File: src/rtl/wb_pkg.sv
`default_nettype none
// ============================================================================
//  Module      : wb_pkg
//  Description : Shared types and default sizing for the posted-write buffer.
//                - wb_state_t : read-path controller states
//                - wb_entry_t : one buffered store {word address, data}
//  Revision    : 1.0  initial release
// ============================================================================
package wb_pkg;

    localparam int unsigned c_DEPTH_DEFAULT    = 4;
    localparam int unsigned c_READ_LAT_DEFAULT = 2;

    typedef enum logic [0:0] {
        IDLE    = 1'b0,
        RD_WAIT = 1'b1
    } wb_state_t;

    typedef struct packed {
        logic [29:0] addr;
        logic [31:0] data;
    } wb_entry_t;

endpackage
`default_nettype wire

File: src/rtl/write_buffer_if.sv
`default_nettype none
// ============================================================================
//  Module      : write_buffer_if
//  Description : CPU-side and memory-side bus of the write buffer.
//                slave  : view used by write_buffer
//                master : view used by the CPU / memory environment
//                CPU    : cpu_req, cpu_wr, cpu_addr, cpu_wdata -> buffer
//                         cpu_rdata, cpu_stall                 <- buffer
//                Memory : mem_addr, mem_wr, mem_wdata           <- buffer
//                         mem_rdata                             -> buffer
//                Status : wb_empty, wb_count                    <- buffer
//  Revision    : 1.0  initial release
// ============================================================================
interface write_buffer_if #(
    parameter int DEPTH = 4
) ();
    logic                     cpu_req;
    logic                     cpu_wr;
    logic [31:0]              cpu_addr;
    logic [31:0]              cpu_wdata;
    logic [31:0]              cpu_rdata;
    logic                     cpu_stall;
    logic [31:0]              mem_addr;
    logic                     mem_wr;
    logic [31:0]              mem_wdata;
    logic [31:0]              mem_rdata;
    logic                     wb_empty;
    logic [$clog2(DEPTH):0]   wb_count;

    modport slave (
        input  cpu_req, cpu_wr, cpu_addr, cpu_wdata, mem_rdata,
        output cpu_rdata, cpu_stall, mem_addr, mem_wr, mem_wdata,
               wb_empty, wb_count
    );

    modport master (
        output cpu_req, cpu_wr, cpu_addr, cpu_wdata, mem_rdata,
        input  cpu_rdata, cpu_stall, mem_addr, mem_wr, mem_wdata,
               wb_empty, wb_count
    );
endinterface
`default_nettype wire

File: src/rtl/write_buffer_fifo.sv
`default_nettype none
// ============================================================================
//  Module      : write_buffer_fifo
//  Description : Circular store FIFO for the write buffer.
//                clock, reset   : clock / synchronous active-high reset
//                push, push_entry : enqueue at tail (caller guarantees !full)
//                pop            : dequeue head (caller guarantees !empty)
//                head_entry     : oldest entry
//                ent, ent_valid : all slots ordered newest-first (index 0 is
//                                 the most recent store) for forwarding
//                count, full, empty : registered occupancy
//  Revision    : 1.0  initial release
// ============================================================================
module write_buffer_fifo
    import wb_pkg::*;
#(
    parameter int DEPTH = c_DEPTH_DEFAULT
) (
    input  logic                    clock,
    input  logic                    reset,
    input  logic                    push,
    input  wb_entry_t               push_entry,
    input  logic                    pop,
    output wb_entry_t               head_entry,
    output logic [DEPTH-1:0]        ent_valid,
    output wb_entry_t [DEPTH-1:0]   ent,
    output logic [$clog2(DEPTH):0]  count,
    output logic                    full,
    output logic                    empty
);
    localparam int PTR_W = $clog2(DEPTH);
    localparam int CNT_W = PTR_W + 1;

    wb_entry_t          mem_q [DEPTH];
    wb_entry_t          mem_d [DEPTH];
    logic [PTR_W-1:0]   head_q, head_d;
    logic [PTR_W-1:0]   tail_q, tail_d;
    logic [CNT_W-1:0]   count_q, count_d;

    always_comb begin
        mem_d = mem_q;
        if (push) begin
            mem_d[tail_q] = push_entry;
        end
        // DEPTH is a power of two, so pointer overflow wraps modulo DEPTH.
        head_d  = head_q + PTR_W'(pop);
        tail_d  = tail_q + PTR_W'(push);
        count_d = count_q + CNT_W'(push) - CNT_W'(pop);
    end

    always_ff @(posedge clock) begin
        if (reset) begin
            for (int i = 0; i < DEPTH; i++) begin
                mem_q[i] <= '0;
            end
            head_q  <= '0;
            tail_q  <= '0;
            count_q <= '0;
        end else begin
            mem_q   <= mem_d;
            head_q  <= head_d;
            tail_q  <= tail_d;
            count_q <= count_d;
        end
    end

    // Slot g of the view is the (g+1)-th most recent store: tail-1-g.
    for (genvar g = 0; g < DEPTH; g++) begin : g_view
        wire logic [PTR_W-1:0] w_idx = tail_q - PTR_W'(g + 1);
        assign ent[g]       = mem_q[w_idx];
        assign ent_valid[g] = (CNT_W'(g) < count_q);
    end

    assign head_entry = mem_q[head_q];
    assign count      = count_q;
    assign full       = (count_q == CNT_W'(DEPTH));
    assign empty      = (count_q == '0);

endmodule
`default_nettype wire

File: src/rtl/write_buffer.sv
`default_nettype none
// ============================================================================
//  Module      : write_buffer
//  Description : Posted-write buffer between the CPU memory port and memory.
//                Stores are absorbed into a FIFO and drained one per cycle
//                while idle; loads forward the newest matching buffered
//                store or stall through a fixed-latency memory read.
//                clock, reset : clock / synchronous active-high reset
//                bus (slave)  : CPU request/response, memory port, status
//  Revision    : 1.0  initial release
// ============================================================================
module write_buffer
    import wb_pkg::*;
#(
    parameter int DEPTH    = c_DEPTH_DEFAULT,
    parameter int READ_LAT = c_READ_LAT_DEFAULT
) (
    input  logic            clock,
    input  logic            reset,
    write_buffer_if.slave   bus
);
    localparam int LAT_W = (READ_LAT > 1) ? $clog2(READ_LAT) : 1;

    wb_state_t              state_q, state_d;
    logic [LAT_W-1:0]       lat_cnt_q, lat_cnt_d;

    logic                   push, pop, full, empty;
    wb_entry_t              push_entry, head_entry;
    logic [DEPTH-1:0]       ent_valid;
    wb_entry_t [DEPTH-1:0]  ent;
    logic [$clog2(DEPTH):0] count;

    logic                   load_req, store_req, hit;
    logic [31:0]            hit_data;

    write_buffer_fifo #(.DEPTH(DEPTH)) u_fifo (
        .clock      (clock),
        .reset      (reset),
        .push       (push),
        .push_entry (push_entry),
        .pop        (pop),
        .head_entry (head_entry),
        .ent_valid  (ent_valid),
        .ent        (ent),
        .count      (count),
        .full       (full),
        .empty      (empty)
    );

    assign load_req   = bus.cpu_req & ~bus.cpu_wr;
    assign store_req  = bus.cpu_req &  bus.cpu_wr;
    assign push_entry = '{addr: bus.cpu_addr[31:2], data: bus.cpu_wdata};

    // Forwarding search: scan oldest-to-newest so the newest match wins.
    always_comb begin
        hit      = 1'b0;
        hit_data = '0;
        for (int i = DEPTH - 1; i >= 0; i--) begin
            if (ent_valid[i] && (ent[i].addr == bus.cpu_addr[31:2])) begin
                hit      = 1'b1;
                hit_data = ent[i].data;
            end
        end
    end

    always_comb begin
        state_d       = state_q;
        lat_cnt_d     = lat_cnt_q;
        push          = 1'b0;
        pop           = 1'b0;
        bus.cpu_stall = 1'b0;
        bus.cpu_rdata = '0;
        bus.mem_wr    = 1'b0;
        bus.mem_addr  = '0;
        bus.mem_wdata = '0;

        case (state_q)
            IDLE: begin
                if (load_req && !hit) begin
                    // Address goes out in the request cycle so that the data
                    // arrives exactly when lat_cnt reaches zero.
                    state_d       = RD_WAIT;
                    lat_cnt_d     = LAT_W'(READ_LAT - 1);
                    bus.cpu_stall = 1'b1;
                    bus.mem_addr  = bus.cpu_addr;
                end else begin
                    if (load_req) begin
                        bus.cpu_rdata = hit_data;
                    end
                    // Full blocks the store even if a pop happens this cycle.
                    if (store_req) begin
                        if (full) begin
                            bus.cpu_stall = 1'b1;
                        end else begin
                            push = 1'b1;
                        end
                    end
                    if (!empty) begin
                        pop           = 1'b1;
                        bus.mem_wr    = 1'b1;
                        bus.mem_addr  = {head_entry.addr, 2'b00};
                        bus.mem_wdata = head_entry.data;
                    end
                end
            end
            RD_WAIT: begin
                bus.mem_addr = bus.cpu_addr;
                if (lat_cnt_q == '0) begin
                    bus.cpu_rdata = bus.mem_rdata;
                    state_d       = IDLE;
                end else begin
                    bus.cpu_stall = 1'b1;
                    lat_cnt_d     = lat_cnt_q - LAT_W'(1);
                end
            end
            default: begin
                state_d = IDLE;
            end
        endcase
    end

    always_ff @(posedge clock) begin
        if (reset) begin
            state_q   <= IDLE;
            lat_cnt_q <= '0;
        end else begin
            state_q   <= state_d;
            lat_cnt_q <= lat_cnt_d;
        end
    end

    assign bus.wb_empty = empty;
    assign bus.wb_count = count;

endmodule
`default_nettype wire
File: src/flat_wrapper.sv
// flat-port wrapper written by rule: the top's interface ports become plain ports
module write_buffer_flat import wb_pkg::*;
#(
    parameter int DEPTH    = c_DEPTH_DEFAULT,
    parameter int READ_LAT = c_READ_LAT_DEFAULT
)
  (clock, reset, bus_cpu_req, bus_cpu_wr, bus_cpu_addr, bus_cpu_wdata, bus_mem_rdata, bus_cpu_rdata, bus_cpu_stall, bus_mem_addr, bus_mem_wr, bus_mem_wdata, bus_wb_empty, bus_wb_count);
  write_buffer_if #(.DEPTH(DEPTH)) bus_i ();
  input  logic clock;
  input  logic reset;
  input wire logic [$bits(bus_i.cpu_req)-1:0] bus_cpu_req;
  input wire logic [$bits(bus_i.cpu_wr)-1:0] bus_cpu_wr;
  input wire logic [$bits(bus_i.cpu_addr)-1:0] bus_cpu_addr;
  input wire logic [$bits(bus_i.cpu_wdata)-1:0] bus_cpu_wdata;
  input wire logic [$bits(bus_i.mem_rdata)-1:0] bus_mem_rdata;
  output wire logic [$bits(bus_i.cpu_rdata)-1:0] bus_cpu_rdata;
  output wire logic [$bits(bus_i.cpu_stall)-1:0] bus_cpu_stall;
  output wire logic [$bits(bus_i.mem_addr)-1:0] bus_mem_addr;
  output wire logic [$bits(bus_i.mem_wr)-1:0] bus_mem_wr;
  output wire logic [$bits(bus_i.mem_wdata)-1:0] bus_mem_wdata;
  output wire logic [$bits(bus_i.wb_empty)-1:0] bus_wb_empty;
  output wire logic [$bits(bus_i.wb_count)-1:0] bus_wb_count;
  assign bus_i.cpu_req = bus_cpu_req;
  assign bus_i.cpu_wr = bus_cpu_wr;
  assign bus_i.cpu_addr = bus_cpu_addr;
  assign bus_i.cpu_wdata = bus_cpu_wdata;
  assign bus_i.mem_rdata = bus_mem_rdata;
  assign bus_cpu_rdata = bus_i.cpu_rdata;
  assign bus_cpu_stall = bus_i.cpu_stall;
  assign bus_mem_addr = bus_i.mem_addr;
  assign bus_mem_wr = bus_i.mem_wr;
  assign bus_mem_wdata = bus_i.mem_wdata;
  assign bus_wb_empty = bus_i.wb_empty;
  assign bus_wb_count = bus_i.wb_count;
  write_buffer #(.DEPTH(DEPTH), .READ_LAT(READ_LAT)) u_core (.clock(clock), .reset(reset), .bus(bus_i));
endmodule
File: config.mk
export PLATFORM = asap7
export DESIGN_NAME = write_buffer_flat
export DESIGN_NICKNAME = d
export VERILOG_FILES = /design/src/rtl/wb_pkg.sv /design/src/rtl/write_buffer_if.sv /design/src/rtl/write_buffer_fifo.sv /design/src/rtl/write_buffer.sv /design/src/flat_wrapper.sv
export SDC_FILE = /design/constraint.sdc
export NUM_CORES = 1
export LEC_CHECK = 0
export BUFFER_PORTS_ARGS = -buffer_cell BUFx2_ASAP7_75t_R
export CELL_PAD_IN_SITES_DETAIL_PLACEMENT = 0
export CELL_PAD_IN_SITES_GLOBAL_PLACEMENT = 1
export CORE_ASPECT_RATIO = 1.4
export CORE_MARGIN = 0.5
export CORE_UTILIZATION = 25
export CORNER = TC
export CTS_BUF_LIST = BUFx2_ASAP7_75t_R
export CTS_CLUSTER_DIAMETER = 30
export DETAILED_ROUTE_END_ITERATION = 7
export HOLD_SLACK_MARGIN = 3.0
export PLACE_DENSITY_LB_ADDON = 0.1
export SLEW_MARGIN = 25
export SYNTH_ARGS = -nofsm -noshare
export SYNTH_HDL_FRONTEND = slang
export SYNTH_SLANG_ARGS = --single-unit
File: constraint.sdc
# times in ps, capacitances in fF
create_clock -name clock -period 810 [get_ports clock]
set_clock_uncertainty 20 [all_clocks]
set_input_delay 162 -clock clock [delete_from_list [all_inputs] [get_ports clock]]
set_output_delay 162 -clock clock [all_outputs]
set_load 1 [all_outputs]
==> flow_metrics.py <==
metrics = {
    "route": {
        "drt_via_density": 8.34,
        "m4_wirelength_um": 915,
        "wl_per_cell_um": 3.74,
        "m3RoutedLength_mm": 7.52,
        "wl_m2_mm": 5.03,
        "drt_pre_antenna_iters": 6,
        "initialDrtViolationCount": 767,
        "ant_nets": 0,
        "dr_total_vias": 30940,
        "finalWirelength_mm": 13.9,
        "route.detailed.drc": 0,
    },
    "die": {
        "fp.dieW_um": 32.8,
        "core_area_um2": 1410,
        "design.die.area_um2": 1500,
        "initial_core_util_pct": 25.2,
        "num_io_pins": 202,
        "die_height_um": 45.6,
        "placement_rows": 164,
    },
    "timing": {
        "hold_viol": 0,
        "count_of_final_setup_violators": 98,
        "maxSlewHeadroom_pct": 28.5,
        "rsz0062_at_grt": "true",
        "final_critical_period_ps": 907,
        "slew_violations": 0,
        "fmaxAchievable_mhz": 1100,
        "post-route-period-util_pct": 112,
        "timing_worst_slew_pin_value_ps": 229,
        "worst_hold_slack_ps": 32.8,
        "post-route-worst-setup-slack_ps": -97.0,
    },
    "power_and_ir_drop": {
        "flop_pwr_share_pct": 25.8,
        "power_report.internal_total_mw": 1.02,
        "leak_pwr_nw": 403,
        "power_frac_comb_pct": 59.0,
        "fin_total_pwr_mw": 1.75,
        "ir_drop_mv": 2.30,
        "power.clock.fraction_pct": 15.2,
        "p_switching_mw": 0.731,
        "power.switching_fraction_pct": 41.8,
        "p_per_area_nw_per_um2": 4450,
    },
    "hold_path": {
        "hold_start": "reset",
        "worst_hold_path.num_cells": 2,
        "hold_path_end": "u_core.u_fifo.count[1]",
        "timing.hold.worst.class": "input pin to flop",
    },
    "worst_setup_path": {
        "crit_start": "u_core.u_fifo.tail_q[0]",
        "worstSetupEndpointType": "output pin",
        "worstReg2RegEnd": "u_core.u_fifo.count[2]",
        "cp_data_required_time_ps": 628,
        "startpoint_type": "flop",
        "worstReg2RegStart": "u_core.u_fifo.tail_q[0]",
        "timing.setup.critical_path_class": "flop to output pin",
        "reg2regPathDepth": 17,
        "critPathMaxFanout": 31,
        "r2r_slack_ps": 120,
        "data_arrival_critical_path_ps": 725,
    },
    "global_route": {
        "grt_first_pass_wirelength_mm": 18.9,
        "grt_start_max_net_pins": 97,
        "grt-ovfl-total": 0,
        "global_route.usage.total_pct": 10.8,
        "first_global_vias": 26942,
    },
    "run_status": {
        "status": "finished, violations left",
        "violations": "negative setup slack",
    },
    "finish": {
        "post_route_cells_drive_above_1_share_pct": 45.8,
        "area_growth_pct": 10.7,
        "utilization_pct": 28.0,
        "n_antenna_cell": 0,
        "nNetsFinal": 3360,
    },
    "logic_synthesis": {
        "synth-seq-area-share_pct": 21.1,
        "synth_unique_cells": 39,
        "postSynthRegisterBits": 257,
        "yosys_warnings": 1,
        "synthesis.area_um2": 355,
        "synthCells": 3145,
        "synth_fp_nets": 3246,
        "mapped_avg_cell_area_um2": 0.113,
    },
    "place": {
        "gp_congestion": 0.626,
        "place_hpwl_mm": 9.17,
        "port-buffer-count": 201,
    },
    "flow_run": {
        "max-cap-violations": 0,
    },
    "clock_network": {
        "root_buffer": "BUFx2",
        "numClockSinks": 257,
        "tritoncts_clock_tree": "built",
        "cts_htree_levels": 2,
        "cts_made_buffers": 53,
        "clk_latency_ps": 127,
        "cts.clk_slew.worst_paths_ps": 32,
        "cts_buffer_depth": 3,
    },
}
## cell type report
type	count	area [um2]
timing repair buffer	383	43.0
clock buffer	74	5.39
multi-input combinational	2387	248
fill	6701	1010
sequential	257	75.0
inverter	177	8.14
tap	411	12.0
clock inverter	20	1.22
## logic make-up after synthesis
group | synth area share, %
XOR/XNOR | 2.89
AND/OR/NAND/NOR | 28.1
AO/OA/AOI/OAI | 38.7
adder cells (fa/ha/maj) | 0.0575
buffers and inverters | 9.11
flip-flops | 21.1
## what timing repair did
item,in CTS,in global routing
hold buffers,0,0
setup endpoints to repair,98,98
gates cloned,18,6
pin swaps,35,20
endpoints found under the hold margin,0,0
gates resized for setup,196,33
setup buffers,23,14
## power groups by stage
stage	Combinational [mW]	Clock, mW	Sequential [mW]
2_1_floorplan	0.750	0	0.457
5_1_grt	1.08	0.292	0.454
4_1_cts	1.01	0.275	0.452
3_5_place_dp	0.937	0	0.469
3_3_place_gp	0.936	0	0.469
6_report	1.03	0.265	0.452
## registers in the layout, indices dropped and copies added (netlist names)
name                  cells
u_core.u_fifo.mem_q     248
u_core.u_fifo.count       3
u_core.u_fifo.head_q      2
u_core.u_fifo.tail_q      2
u_core.lat_cnt_q          1
u_core.state_q            1
## worst max-delay path by stage
stage / slack (ps) / to
3_3_place_gp: 5 / bus_cpu_rdata[27]
2_1_floorplan: 56 / bus_cpu_rdata[21]
5_1_grt: -143 / bus_cpu_rdata[26]
3_5_place_dp: 10 / bus_cpu_rdata[27]
4_1_cts: -106 / bus_cpu_rdata[27]
6_report: -97 / bus_mem_addr[21]
## synth_stat cells
cell type,n,share of area [%]
OR5x1,19,0.62
OA222x2,1,0.049
AO222x2,2,0.099
NOR3x1,9,0.41
AO22x1,45,1.7
AND5x1,1,0.033
AO21x2,1,0.029
AO211x2,5,0.33
DFFHQNx1,257,21
OR4x1,37,1.1
XOR2x2,9,0.41
INVx1,174,2.1
BUFx2,302,6.2
AND3x1,30,0.74
BUFx6f,2,0.082
OA22x2,1,0.041
OR2x2,40,0.99
AO32x1,28,0.92
OA31x2,32,2.0
AOI22x1,2,0.082
AO221x1,11,0.45
NAND2x1,627,15
OAI21x1,76,2.5
AND4x1,26,0.75
AOI211x1,6,0.30
XNOR2x2,55,2.5
INVx2,3,0.049
BUFx12f,2,0.15
OA211x2,500,16
BUFx4f,5,0.16
AND2x2,197,4.9
NOR2x1,47,1.2
AO21x1,242,6.0
FAx1,1,0.058
BUFx3,13,0.32
OAI22x1,22,0.90
AOI21x1,76,2.5
OR3x1,84,2.1
OA21x2,155,4.5
## stage by stage
stage,std cells,setup TNS [ps],setup WS (ps),instance area [um2]
5_1_grt,3709,-12675,-143,393
3_3_place_gp,3543,0,5.16,369
2_1_floorplan,3145,0,55.5,355
3_5_place_dp,3543,0,9.85,369
6_report,3709,-8181,-97.0,393
4_1_cts,3678,-9159,-106,386
## cell usage in the layout (no fill, tap or decap), types with 55 or more instances in the layout
| master | instances |
|---|---|
| AOI21x1 | 76 |
| INVx1 | 171 |
| BUFx3 | 165 |
| XNOR2x2 | 55 |
| DFFHQNx1 | 253 |
| OAI21x1 | 76 |
| NAND2x1 | 625 |
| AND2x2 | 195 |
| OA211x2 | 500 |
| BUFx2 | 190 |
| OA21x2 | 155 |
| OR3x1 | 83 |
| AO21x1 | 224 |
## critical path: stages, from the launching register on
cell,delay (ps)
DFFHQNx3,77
BUFx12f,28
INVx13,16
BUFx12f,37
AO21x1,31
AO22x1,34
OR4x1,38
OR5x1,46
OR4x2,53
OA222x2,40
BUFx6f,21
NAND2x2,19
BUFx3,25
BUFx12f,19
AND4x1,33
AO21x1,22
BUFx3,21
## metal layers
layer  GRT usage (%)  share of wire [%]
M2              22.0                 36
M3              24.8                 54
M6                 0                  0
M7                 0                  0
M4              2.38                6.6
M5              2.27                3.1
(Power assumes the default switching activity.)
